The PDK used here is ASAP7 with modified .lib files: the timing, capacitance and power values were changed, while the .lef, .gds and wire RC files are unchanged. All results below are for the modified .lib, and differ from what the original PDK gives.

### config.mk
export PLATFORM = asap7
export DESIGN_NAME = rot_regfile_write_sched
export DESIGN_NICKNAME = d
export VERILOG_FILES = /design/src/rtl/rot_regfile_write_sched.sv
export SDC_FILE = /design/constraint.sdc
export NUM_CORES = 1
export LEC_CHECK = 0
export ABC_AREA = 0
export CAP_MARGIN = 20
export CORE_MARGIN = 1
export CORE_UTILIZATION = 38
export CORNER = TC
export CTS_BUF_LIST = BUFx8_ASAP7_75t_R
export CTS_CLUSTER_SIZE = 30
export DETAILED_ROUTE_END_ITERATION = 10
export DONT_BUFFER_PORTS = 1
export SYNTH_ARGS = -nofsm -noshare
export SYNTH_HDL_FRONTEND = slang
export SYNTH_SLANG_ARGS = --single-unit
export TC_NLDM_LIB_FILES = /design/modified/asap7sc7p5t_AO_RVT_TT_nldm_211120.lib /design/modified/asap7sc7p5t_INVBUF_RVT_TT_nldm_220122.lib /design/modified/asap7sc7p5t_OA_RVT_TT_nldm_211120.lib /design/modified/asap7sc7p5t_SIMPLE_RVT_TT_nldm_211120.lib /design/modified/asap7sc7p5t_SEQ_RVT_TT_nldm_220123.lib
### constraint.sdc
# times in ps, capacitances in fF
create_clock -name clk -period 440 [get_ports clk]
set_input_delay 88 -clock clk [delete_from_list [all_inputs] [get_ports clk]]
set_output_delay 88 -clock clk [all_outputs]
set_load 1 [all_outputs]
### src/rtl/rot_regfile_write_sched.sv
// rot_regfile_write_sched: round-robin write-port scheduler with bulk-clear sequencer for the 16x4 rotating register file
//   req/req_addr/req_data : per-requester level request with packed address/data
//   ack                   : one-cycle pulse coincident with that requester's write
//   clear_start/value     : begin a bulk clear writing clear_value to every address
//   clear_busy/done       : clear in progress / pulse on the final clear write
//   rf_w_addr/data_in/set : register-file write port
//   grant_id              : index of the last granted requester
module rot_regfile_write_sched #(
    parameter int NUM_REQ   = 2,
    parameter int ADDR_BITS = 4,
    parameter int NUM_REGS  = 16,
    parameter int DATA_BITS = 4
) (
    input  logic                           clk,
    input  logic                           rst,
    input  logic [NUM_REQ-1:0]             req,
    input  logic [NUM_REQ*ADDR_BITS-1:0]   req_addr,
    input  logic [NUM_REQ*DATA_BITS-1:0]   req_data,
    output logic [NUM_REQ-1:0]             ack,
    input  logic                           clear_start,
    input  logic [DATA_BITS-1:0]           clear_value,
    output logic                           clear_busy,
    output logic                           clear_done,
    output logic [ADDR_BITS-1:0]           rf_w_addr,
    output logic [DATA_BITS-1:0]           rf_data_in,
    output logic                           rf_set_data,
    output logic [1:0]                     grant_id
);
    typedef enum logic {IDLE, CLEAR} state_t;
    state_t state, state_n;
    logic [NUM_REQ-1:0]   elig, ack_n;
    logic [1:0]           idx, pick, gid_n;
    logic                 found, set_n, busy_n, done_n;
    logic [ADDR_BITS-1:0] addr_n, nxt;
    logic [DATA_BITS-1:0] data_n;
    // A requester acked this cycle is still holding req for the write just made.
    assign elig = req & ~ack;
    assign nxt  = rf_w_addr + ADDR_BITS'(1);
    // Descending scan so the smallest offset after grant_id wins.
    always_comb begin
        idx   = '0;
        pick  = grant_id;
        found = 1'b0;
        for (int k = NUM_REQ; k >= 1; k--) begin
            idx = 2'((int'(grant_id) + k) % NUM_REQ);
            if ((elig & (NUM_REQ'(1) << idx)) != '0) begin
                pick  = idx;
                found = 1'b1;
            end
        end
    end
    // rf_data_in itself holds the latched clear value for the whole sequence.
    always_comb begin
        state_n = state;
        ack_n   = '0;
        set_n   = 1'b0;
        busy_n  = 1'b0;
        done_n  = 1'b0;
        addr_n  = rf_w_addr;
        data_n  = rf_data_in;
        gid_n   = grant_id;
        if (state == CLEAR) begin
            if (clear_done) begin
                state_n = IDLE;
            end else begin
                set_n  = 1'b1;
                busy_n = 1'b1;
                addr_n = nxt;
                done_n = nxt == ADDR_BITS'(NUM_REGS - 1);
            end
        end else if (clear_start) begin
            state_n = CLEAR;
            set_n   = 1'b1;
            busy_n  = 1'b1;
            addr_n  = '0;
            data_n  = clear_value;
            done_n  = NUM_REGS == 1;
        end else if (found) begin
            set_n  = 1'b1;
            ack_n  = NUM_REQ'(1) << pick;
            gid_n  = pick;
            addr_n = ADDR_BITS'(req_addr >> (int'(pick) * ADDR_BITS));
            data_n = DATA_BITS'(req_data >> (int'(pick) * DATA_BITS));
        end
    end
    always_ff @(posedge clk) begin
        if (rst) begin
            state       <= IDLE;
            ack         <= '0;
            rf_set_data <= 1'b0;
            clear_busy  <= 1'b0;
            clear_done  <= 1'b0;
            rf_w_addr   <= '0;
            rf_data_in  <= '0;
            grant_id    <= 2'(NUM_REQ - 1);
        end else begin
            state       <= state_n;
            ack         <= ack_n;
            rf_set_data <= set_n;
            clear_busy  <= busy_n;
            clear_done  <= done_n;
            rf_w_addr   <= addr_n;
            rf_data_in  <= data_n;
            grant_id    <= gid_n;
        end
    end
endmodule

### asap7_excerpts/config.mk
# From asap7/config.mk (excerpt)
# The design's config.mk overrides what is set with ?=.
export DONT_USE_CELLS          = *x1p*_ASAP7* *xp*_ASAP7*
export DONT_USE_CELLS          += SDF* ICG*
export IO_PLACER_H             ?= M4
export IO_PLACER_V             ?= M5
export MIN_ROUTING_LAYER       ?= M2
export MIN_CLK_ROUTING_LAYER   ?= M4
export MAX_ROUTING_LAYER       ?= M7
### asap7_excerpts/tech.lef
# From asap7/lef/asap7_tech_1x_201209.lef (excerpt)
LAYER M2
  TYPE ROUTING ;
  DIRECTION HORIZONTAL ;
  WIDTH 0.018 ;
  PITCH 0.045 0.036 ;
END M2
LAYER M3
  TYPE ROUTING ;
  DIRECTION VERTICAL ;
  PITCH 0.036 ;
  WIDTH 0.018 ;
END M3
LAYER M4
  TYPE ROUTING ;
  DIRECTION HORIZONTAL ;
  PITCH 0.048 ;
  WIDTH 0.024 ;
END M4
LAYER M5
  TYPE ROUTING ;
  DIRECTION VERTICAL ;
  PITCH 0.048 ;
  WIDTH 0.024 ;
END M5
LAYER M6
  TYPE ROUTING ;
  DIRECTION HORIZONTAL ;
  PITCH 0.064 ;
  WIDTH 0.032 ;
END M6
LAYER M7
  TYPE ROUTING ;
  DIRECTION VERTICAL ;
  PITCH 0.064 ;
  WIDTH 0.032 ;
  TYPE ROUTING ;
  DIRECTION VERTICAL ;
END M7
# From asap7/lef/asap7sc7p5t_28_R_1x_220121a.lef (excerpt)
SITE asap7sc7p5t
  CLASS CORE ;
  SIZE 0.054 BY 0.270 ;
END asap7sc7p5t
### asap7_excerpts/setRC.tcl
# From asap7/setRC.tcl (excerpt)
# Resistance in kohm and capacitance in fF, per um of wire. Final timing uses extracted values instead.
set_layer_rc -layer M2 -resistance 4.62311E-02 -capacitance 1.84542E-01
set_layer_rc -layer M3 -resistance 3.63251E-02 -capacitance 1.53955E-01
set_layer_rc -layer M4 -resistance 2.03083E-02 -capacitance 1.89434E-01
set_layer_rc -layer M5 -resistance 1.93005E-02 -capacitance 1.71593E-01
set_layer_rc -layer M6 -resistance 1.18619E-02 -capacitance 1.76146E-01
set_layer_rc -layer M7 -resistance 1.25311E-02 -capacitance 1.47030E-01
set_wire_rc -signal -resistance 3.23151E-02 -capacitance 1.73323E-01
set_wire_rc -clock -resistance 5.13971E-02 -capacitance 1.44549E-01
### asap7_excerpts/modified/cells.lib
/* modified .lib (not the original values) */
/* Excerpt of the modified library that the flow read. Cells: for some kinds of gate, the type with
   the most instances after synthesis. Some cells of the worst setup path after layout are included.
   Some of that path's arcs have their delay table, with only the index points near the path's slews
   and loads. Where several tables fit an arc's edges, the slowest sets its delay; tables that set
   no delay on this path are left out. Further tables are examples, with their first few index
   points only. Units and nominal conditions, the same in each file, are given once. Other cells,
   attributes and tables are omitted. */
/* /design/modified/asap7sc7p5t_AO_RVT_TT_nldm_211120.lib (modified) */
library (asap7sc7p5t_AO_RVT_TT_nldm_211120) {
  delay_model : table_lookup;
  capacitive_load_unit (1,ff);
  leakage_power_unit : "1pW";
  time_unit : "1ps";
  voltage_unit : "1V";
  input_threshold_pct_fall : 50;
  input_threshold_pct_rise : 50;
  nom_voltage : 0.7;
  output_threshold_pct_fall : 50;
  output_threshold_pct_rise : 50;
  slew_lower_threshold_pct_fall : 10;
  slew_lower_threshold_pct_rise : 10;
  slew_upper_threshold_pct_fall : 90;
  slew_upper_threshold_pct_rise : 90;
  lu_table_template (delay_template_7x7_x1) {
    variable_1 : input_net_transition;
    variable_2 : total_output_net_capacitance;
  }
  cell (AO21x1_ASAP7_75t_R) {
    area : 0.08748;
    leakage_power () {
      value : 92.2131;
    }
    pin (Y) {
      direction : output;
      function : "(A1 * A2) + (B)";
      timing () {
        related_pin : "A2";
        timing_sense : positive_unate;
        timing_type : combinational;
        cell_fall (delay_template_7x7_x1) {
          index_1 ("40, 80");
          index_2 ("0.72, 1.44");
          values ( \
            "31.3865, 34.8731", \
            "38.9994, 42.6034" \
          );
        }
      }
    }
    pin (A1) {
      direction : input;
      capacitance : 0.589387;
    }
    pin (A2) {
      direction : input;
      capacitance : 0.604221;
    }
    pin (B) {
      direction : input;
      capacitance : 0.604981;
    }
  }
  cell (AO221x1_ASAP7_75t_R) {
    area : 0.1458;
    pin (Y) {
      direction : output;
      function : "(A1 * A2) + (B1 * B2) + (C)";
      timing () {
        related_pin : "B2";
        timing_sense : positive_unate;
        timing_type : combinational;
        when : "(A1 * !A2 * B1 * !C)";
        cell_fall (delay_template_7x7_x1) {
          index_1 ("10, 20, 40");
          index_2 ("0.72, 1.44");
          values ( \
            "31.8874, 35.8785", \
            "35.0532, 39.0507", \
            "41.5707, 45.5814" \
          );
        }
      }
    }
    pin (A1) {
      direction : input;
      capacitance : 0.500225;
    }
    pin (A2) {
      direction : input;
      capacitance : 0.463862;
    }
    pin (B1) {
      direction : input;
      capacitance : 0.548906;
    }
    pin (B2) {
      direction : input;
      capacitance : 0.514051;
    }
    pin (C) {
      direction : input;
      capacitance : 0.510557;
    }
  }
  cell (AOI21x1_ASAP7_75t_R) {
    area : 0.11664;
    pin (Y) {
      direction : output;
      function : "(!A1 * !B) + (!A2 * !B)";
      timing () {
        related_pin : "B";
        timing_sense : negative_unate;
        timing_type : combinational;
        when : "(A1 * !A2)";
        cell_rise (delay_template_7x7_x1) {
          index_1 ("20, 40");
          index_2 ("2.88, 5.76, 11.52, 23.04");
          values ( \
            "26.1618, 38.651, 63.5055, 112.822", \
            "33.3965, 46.0711, 70.7607, 120.114" \
          );
        }
      }
    }
    pin (A1) {
      direction : input;
      capacitance : 1.17927;
    }
    pin (A2) {
      direction : input;
      capacitance : 1.02109;
    }
    pin (B) {
      direction : input;
      capacitance : 1.20243;
    }
  }
}
/* /design/modified/asap7sc7p5t_INVBUF_RVT_TT_nldm_220122.lib (modified) */
library (asap7sc7p5t_INVBUF_RVT_TT_nldm_211120) {
  lu_table_template (delay_template_7x7_x1) {
    variable_1 : input_net_transition;
    variable_2 : total_output_net_capacitance;
  }
  power_lut_template (power_template_7x7_x1) {
    variable_1 : input_transition_time;
    variable_2 : total_output_net_capacitance;
  }
  cell (BUFx2_ASAP7_75t_R) {
    area : 0.0729;
    leakage_power () {
      value : 117.326;
    }
    pin (Y) {
      direction : output;
      function : "A";
      timing () {
        related_pin : "A";
        timing_sense : positive_unate;
        timing_type : combinational;
        cell_rise (delay_template_7x7_x1) {
          index_1 ("5, 10, 20");
          index_2 ("1.44, 2.88, 5.76");
          values ( \
            "18.853, 22.5442, 29.1957", \
            "20.832, 24.4456, 31.219", \
            "24.4285, 28.0665, 34.6886" \
          );
        }
      }
    }
    pin (A) {
      direction : input;
      capacitance : 0.65182;
    }
  }
  cell (INVx1_ASAP7_75t_R) {
    area : 0.04374;
    leakage_power () {
      value : 48.0893;
    }
    pin (Y) {
      direction : output;
      function : "!A";
      timing () {
        related_pin : "A";
        timing_sense : negative_unate;
        timing_type : combinational;
        cell_rise (delay_template_7x7_x1) {
          index_1 ("5, 10, 20");
          index_2 ("0.72, 1.44, 2.88");
          values ( \
            "5.38758, 7.67618, 12.1489", \
            "6.7855, 9.0604, 13.5041", \
            "9.0427, 11.9095, 16.5084" \
          );
        }
      }
      internal_power () {
        related_pin : "A";
        rise_power (power_template_7x7_x1) {
          index_1 ("5, 10, 20");
          index_2 ("0.72, 1.44, 2.88");
          values ( \
            "0.0729456, 0.0748542, 0.0761436", \
            "0.0697422, 0.0715428, 0.0720942", \
            "0.068619, 0.0697572, 0.0720198" \
          );
        }
      }
    }
    pin (A) {
      direction : input;
      capacitance : 0.632327;
    }
  }
}
/* /design/modified/asap7sc7p5t_OA_RVT_TT_nldm_211120.lib (modified) */
library (asap7sc7p5t_OA_RVT_TT_nldm_211120) {
  lu_table_template (delay_template_7x7_x1) {
    variable_1 : input_net_transition;
    variable_2 : total_output_net_capacitance;
  }
  power_lut_template (power_template_7x7_x1) {
    variable_1 : input_transition_time;
    variable_2 : total_output_net_capacitance;
  }
  cell (OA211x2_ASAP7_75t_R) {
    area : 0.11664;
    pin (Y) {
      direction : output;
      function : "(A1 * B * C) + (A2 * B * C)";
      timing () {
        related_pin : "B";
        timing_sense : positive_unate;
        timing_type : combinational;
        when : "(A1 * A2 * C)";
        cell_fall (delay_template_7x7_x1) {
          index_1 ("10, 20");
          index_2 ("1.44, 2.88");
          values ( \
            "33.5202, 37.1991", \
            "36.5236, 40.1847" \
          );
        }
      }
    }
    pin (A1) {
      direction : input;
      capacitance : 0.492973;
    }
    pin (A2) {
      direction : input;
      capacitance : 0.522077;
    }
    pin (B) {
      direction : input;
      capacitance : 0.39775;
    }
    pin (C) {
      direction : input;
      capacitance : 0.408499;
    }
  }
  cell (OA21x2_ASAP7_75t_R) {
    area : 0.10206;
    leakage_power () {
      value : 138.701;
    }
    pin (Y) {
      direction : output;
      function : "(A1 * B) + (A2 * B)";
      internal_power () {
        related_pin : "B";
        when : "(!A1 * A2)";
        rise_power (power_template_7x7_x1) {
          index_1 ("5, 10");
          index_2 ("1.44, 2.88");
          values ( \
            "0.104696, 0.109755", \
            "0.102464, 0.10737" \
          );
        }
      }
    }
    pin (A1) {
      direction : input;
      capacitance : 0.560231;
    }
    pin (A2) {
      direction : input;
      capacitance : 0.59074;
    }
    pin (B) {
      direction : input;
      capacitance : 0.578381;
    }
  }
}
/* /design/modified/asap7sc7p5t_SIMPLE_RVT_TT_nldm_211120.lib (modified) */
library (asap7sc7p5t_SIMPLE_RVT_TT_nldm_211120) {
  lu_table_template (delay_template_7x7_x1) {
    variable_1 : input_net_transition;
    variable_2 : total_output_net_capacitance;
  }
  cell (AND3x1_ASAP7_75t_R) {
    area : 0.08748;
    leakage_power () {
      value : 154.163;
    }
    pin (Y) {
      direction : output;
      function : "(A * B * C)";
      timing () {
        related_pin : "A";
        timing_sense : positive_unate;
        timing_type : combinational;
        cell_rise (delay_template_7x7_x1) {
          index_1 ("5, 10");
          index_2 ("0.72, 1.44, 2.88");
          values ( \
            "15.3322, 17.9799, 22.5079", \
            "16.2393, 18.9201, 23.3961" \
          );
        }
      }
    }
    pin (A) {
      direction : input;
      capacitance : 0.713604;
    }
    pin (B) {
      direction : input;
      capacitance : 0.669148;
    }
    pin (C) {
      direction : input;
      capacitance : 0.668271;
    }
  }
  cell (NAND2x1_ASAP7_75t_R) {
    area : 0.08748;
    leakage_power () {
      value : 69.339;
    }
    pin (Y) {
      direction : output;
      function : "(!A) + (!B)";
      timing () {
        related_pin : "A";
        timing_sense : negative_unate;
        timing_type : combinational;
        cell_rise (delay_template_7x7_x1) {
          index_1 ("5, 10, 20");
          index_2 ("0.72, 1.44, 2.88");
          values ( \
            "7.47151, 9.60574, 13.7684", \
            "8.7066, 10.9109, 15.0597", \
            "11.3405, 13.5032, 17.7034" \
          );
        }
      }
    }
    pin (A) {
      direction : input;
      capacitance : 1.32685;
    }
    pin (B) {
      direction : input;
      capacitance : 1.32704;
    }
  }
  cell (NOR2x1_ASAP7_75t_R) {
    area : 0.08748;
    leakage_power () {
      value : 96.8341;
    }
    pin (Y) {
      direction : output;
      function : "(!A * !B)";
    }
    pin (A) {
      direction : input;
      capacitance : 1.20163;
    }
    pin (B) {
      direction : input;
      capacitance : 1.22062;
    }
  }
  cell (NOR2x2_ASAP7_75t_R) {
    area : 0.1458;
    pin (Y) {
      direction : output;
      function : "(!A * !B)";
      timing () {
        related_pin : "A";
        timing_sense : negative_unate;
        timing_type : combinational;
        cell_fall (delay_template_7x7_x1) {
          index_1 ("40, 80, 160");
          index_2 ("5.76, 11.52");
          values ( \
            "33.3126, 44.9719", \
            "44.9056, 60.451", \
            "60.8531, 82.117" \
          );
        }
      }
    }
    pin (A) {
      direction : input;
      capacitance : 2.31695;
    }
    pin (B) {
      direction : input;
      capacitance : 2.461;
    }
  }
  cell (OR3x1_ASAP7_75t_R) {
    area : 0.08748;
    leakage_power () {
      value : 106.689;
    }
    pin (Y) {
      direction : output;
      function : "(A) + (B) + (C)";
      timing () {
        related_pin : "A";
        timing_sense : positive_unate;
        timing_type : combinational;
        cell_rise (delay_template_7x7_x1) {
          index_1 ("5, 10, 20");
          index_2 ("0.72, 1.44, 2.88");
          values ( \
            "16.3648, 20.1289, 27.2823", \
            "18.4259, 22.1829, 29.3476", \
            "21.9621, 25.7283, 32.9008" \
          );
        }
      }
    }
    pin (A) {
      direction : input;
      capacitance : 0.579679;
    }
    pin (B) {
      direction : input;
      capacitance : 0.542001;
    }
    pin (C) {
      direction : input;
      capacitance : 0.542281;
    }
  }
}
/* /design/modified/asap7sc7p5t_SEQ_RVT_TT_nldm_220123.lib (modified) */
library (asap7sc7p5t_SEQ_RVT_TT_nldm_220123) {
  lu_table_template (delay_template_7x7) {
    variable_1 : input_net_transition;
    variable_2 : total_output_net_capacitance;
  }
  power_lut_template (passive_power_template_7x1) {
    variable_1 : input_transition_time;
  }
  cell (DFFHQNx1_ASAP7_75t_R) {
    area : 0.2916;
    leakage_power () {
      value : 170.005;
    }
    pin (QN) {
      direction : output;
      function : "IQN";
      timing () {
        related_pin : "CLK";
        timing_sense : non_unate;
        timing_type : rising_edge;
        cell_fall (delay_template_7x7) {
          index_1 ("10, 20");
          index_2 ("1.44, 2.88, 5.76");
          values ( \
            "41.3695, 47.9396, 57.7567", \
            "43.9551, 50.5239, 60.3434" \
          );
        }
      }
    }
    pin (CLK) {
      direction : input;
      capacitance : 0.536452;
      internal_power () {
        when : "(!D * !QN)";
        fall_power (passive_power_template_7x1) {
          index_1 ("5, 10");
          values ( \
            "0.556622, 0.553293" \
          );
        }
      }
    }
    pin (D) {
      direction : input;
      capacitance : 0.631469;
    }
    ff (IQN,IQNN) {
      clocked_on : "CLK";
      next_state : "!D";
    }
  }
}
(results with the modified .lib)
# ---- The excerpt's cells in the synthesized netlist
# lib_cell n area_um2
set synth_cells_by_type {}
lappend synth_cells_by_type {INVx1 21 0.919}
lappend synth_cells_by_type {DFFHQNx1 15 4.374}
lappend synth_cells_by_type {OA21x2 10 1.021}
lappend synth_cells_by_type {AO21x1 10 0.875}
lappend synth_cells_by_type {AO221x1 6 0.875}
lappend synth_cells_by_type {OA211x2 5 0.583}
lappend synth_cells_by_type {AND3x1 5 0.437}
lappend synth_cells_by_type {NAND2x1 5 0.437}
lappend synth_cells_by_type {OR3x1 5 0.437}
lappend synth_cells_by_type {NOR2x1 3 0.262}
lappend synth_cells_by_type {AOI21x1 2 0.233}
lappend synth_cells_by_type {BUFx2 2 0.146}
lappend synth_cells_by_type {NOR2x2 1 0.146}
lappend synth_cells_by_type {{types not in the excerpt (11)} 14 1.618}
lappend synth_cells_by_type {total 104 12.364}

# ---- Slew, load and delay along the final worst setup path
# With extracted wires. A load is pins plus wire; the timer also models wire resistance, so a delay can differ from the table's value at that load.
dict set report layout_path_start {
  path_type {register to register}
  launch_clock_arrival_ps 49.0
}
# lib_cell pins edges input_wire_delay_ps input_slew_ps fanout load_cap_fF cell_delay_ps
set layout_arcs {}
lappend layout_arcs {DFFHQNx1 {CLK -> QN} {rise -> fall} 0.0 14.7 3 2.79 48.6}
lappend layout_arcs {AOI21x1 {B -> Y} {fall -> rise} 0.2 27.5 9 7.33 47.9}
lappend layout_arcs {NOR2x2 {A -> Y} {rise -> fall} 0.4 80.5 11 8.49 52.0}
lappend layout_arcs {AO21x1 {A2 -> Y} {fall -> fall} 1.0 60.1 1 0.72 35.2}
lappend layout_arcs {AO221x1 {B2 -> Y} {fall -> fall} 0.1 12.3 1 0.49 31.3}
lappend layout_arcs {OA211x2 {B -> Y} {fall -> fall} 0.0 11.9 1 0.67 32.1}
dict set report layout_capture {
  arrival_time_ps 297.9
  t_required_ps 485.1
  path_slack_ps 187.3
}

(results with the modified .lib)
==> impl_metrics.env <==
export IMPL_cts_tree="done"
export IMPL_seq_area_frac_synth=0.354
export IMPL_finalCriticalPeriod_ps=253
export IMPL_synth_cell_types=24
export IMPL_avgSynthCellArea_sq_um=0.119
export IMPL_grt_pass1_vias=918
export IMPL_syn_to_final_growth_pct=10.7
export IMPL_wl_per_cell_um=1.76
export IMPL_maxSlewHeadroom=0.748
export IMPL_core_area_sq_um=30.6
export IMPL_synth_cells=104
export IMPL_synthFlopType="DFFHQNx1"
export IMPL_rsz0062_at_grt="false"
export IMPL_routed_wl_um=254
export IMPL_postCtsSetupBuffers=0
export IMPL_clockRootBuffer="BUFx8"
export IMPL_grt_max_degree=12
export IMPL_finalClockSkew_ps=1.64
export IMPL_cts_max_path_buffers=2
export IMPL_cts_max_level=1
export IMPL_cts_hold_buf=0
export IMPL_cts_resized=0
export IMPL_clk_latency_ps=49
export IMPL_start_util=0.404
export IMPL_worstRegToRegCells=5
export IMPL_critPathCaptureType="register"
export IMPL_crit_end="rf_data_in[3]"
export IMPL_clock_sinks=15
export IMPL_start_kind="register"
export IMPL_path_max_fanout=11
export IMPL_timing_final_hold_violations=0
export IMPL_required_ps=485
export IMPL_syn_num_nets=129
export IMPL_r2r_setup_slack_ps=187
export IMPL_yosys_area_top_type="DFFHQNx1"
export IMPL_yosys_top_cells_area="DFFHQNx1 (35%), OA21x2 (8.3%), INVx1 (7.4%), AO21x1 (7.1%), AO221x1 (7.1%)"
export IMPL_io_pins=40
export IMPL_final_setup_viol_count=0
export IMPL_fillers=155
export IMPL_worstPathArrival_ps=298
export IMPL_dpl_hpwl_um=213
export IMPL_io_buffers=0
export IMPL_fp_dieH_um=7.70
export IMPL_rows=20
export IMPL_drt_m2_wl_um=79
export IMPL_p_per_area_mw_per_mm2=6880
export IMPL_hp_start="rst"
export IMPL_status="finished clean"
export IMPL_max_freq_mhz=3960
export IMPL_routed_wl_m4_um=29
export IMPL_min_period_over_period=0.574
export IMPL_drt_iter0_drc=18
export IMPL_vias=909
export IMPL_vias_per_cell=6.31
export IMPL_hp_class="in2reg"
export IMPL_synth_cell_area_sq_um=12.4
export IMPL_die_x_um=7.70
export IMPL_gp_congestion=0.469
export IMPL_maxSlewViolCount=0
export IMPL_dr_wl_m3_um=114
export IMPL_die_area_sq_um=59.4
export IMPL_drc=0
export IMPL_first_pass_iters=4
export IMPL_grt_pass1_wl_um=395
export IMPL_cts_made_buffers=3
export IMPL_yosysMostFrequentCell="INVx1"
export IMPL_ys_warn_count=1
export IMPL_hold_ws_ps=34.4
export IMPL_p_leak_nw=8.71
export IMPL_tns_ps=0
export IMPL_grt_usage=0.0544
export IMPL_layout_nets=130
export IMPL_async_flop_share=0
export IMPL_tightestPinTransition_ps=80.5
export IMPL_overflow=0
export IMPL_critPathLaunch="grant_id[0]"
export IMPL_path_clk_slew_ps=15
export IMPL_drive_above_1_share=0.231
export IMPL_antenna_left=0
export IMPL_r2r_end="rf_data_in[3]"
export IMPL_insertedDiodeCount=0
export IMPL_synth_common_cells="INVx1 (21), DFFHQNx1 (15), AO21x1 (10), OA21x2 (10), AO221x1 (6)"
export IMPL_fin_area_sq_um=13.7
export IMPL_reg2reg_from="grant_id[0]"
export IMPL_drv_cap=0
export IMPL_ys_seq_elements=15
export IMPL_synth_top_cell_area_share=0.354
export IMPL_critPathKind="reg2reg"
export IMPL_irDropWorstVdd_mv=4.05
export IMPL_placed_cell_area_sq_um=13.1
==> sequential cells by signal, indices dropped and copies added, names as in the netlist <==
name and count:
rf_set_data 1, ack 2, clear_done 1, rf_data_in 4, state 1, grant_id 2, rf_w_addr 4
==> layout by cell type (no fill, tap or decap) <==
master,n
AOI211x1,1
AND4x1,1
OR2x2,1
BUFx8,3
OA21x2,10
INVx1,22
OR4x1,1
AND3x1,5
OAI21x1,1
AND2x2,2
AO32x1,3
OA211x2,5
NAND2x1,5
AO22x2,1
AO221x1,6
OR3x1,5
DFFHQNx1,15
AOI21x1,2
NOR2x1,3
AO21x1,10
AO21x2,1
NOR2x2,1
==> cell families (layout without fill, tap and decap cells) <==
kind of cell    Yosys count  after routing  synth area share
simple gates             24             24             0.177
buf+inv                  25             25             0.107
compound gates           40             40             0.362
flops                    15             15             0.354
==> where the power goes <==
group | internal [W] | total (W) | leakage [nW] | switching (W)
Clock | 0.0000148 | 0.0000294 | 0.640 | 0.0000146
Sequential | 0.0000434 | 0.0000466 | 2.48 | 0.00000322
Combinational | 0.00000673 | 0.0000182 | 5.59 | 0.0000115
==> cell type report <==
class	instances	area, sq um	area share
well taps	40	1.17	0.0852
multi-input cells	64	6.66	0.487
inverters	21	0.919	0.0671
clock inverters	1	0.0437	0.00319
flip-flops and latches	15	4.37	0.319
clock buffers	3	0.525	0.0383
==> metrics by stage <==
step           setup slack, ps  instances   power, W   util
2_1_floorplan              167        104  0.0000652      -
3_3_place_gp               161        140  0.0000661  0.429
3_5_place_dp               157        140  0.0000662  0.429
4_1_cts                    188        144  0.0000953  0.447
5_1_grt                    180        144  0.0000976  0.447
6_report                   187        144  0.0000942  0.447
==> worst min-delay path by stage <==
stage                  end  cells after the start
6_report             state                      1
5_1_grt              state                      1
4_1_cts              state                      1
3_5_place_dp   grant_id[1]                      2
3_3_place_gp   grant_id[1]                      2
2_1_floorplan  grant_id[1]                      2
==> worst max-delay path, cell delays in order, from the launching register on <==
cell	delay, ps
DFFHQNx1	49
AOI21x1	48
NOR2x2	52
AO21x1	35
AO221x1	31
OA211x2	32
==> metal layers <==
metal  global-route usage  vias to the layer above  part of all wire
M1                      -                      365                 -
M2                 0.0913                      446              0.31
M3                  0.107                       65              0.45
M4                 0.0294                       33              0.11
M5                 0.0408                        0              0.12
M6                      0                        0                 0
M7                      0                        -                 0
Note: power is estimated with default switching activity, not from simulation.
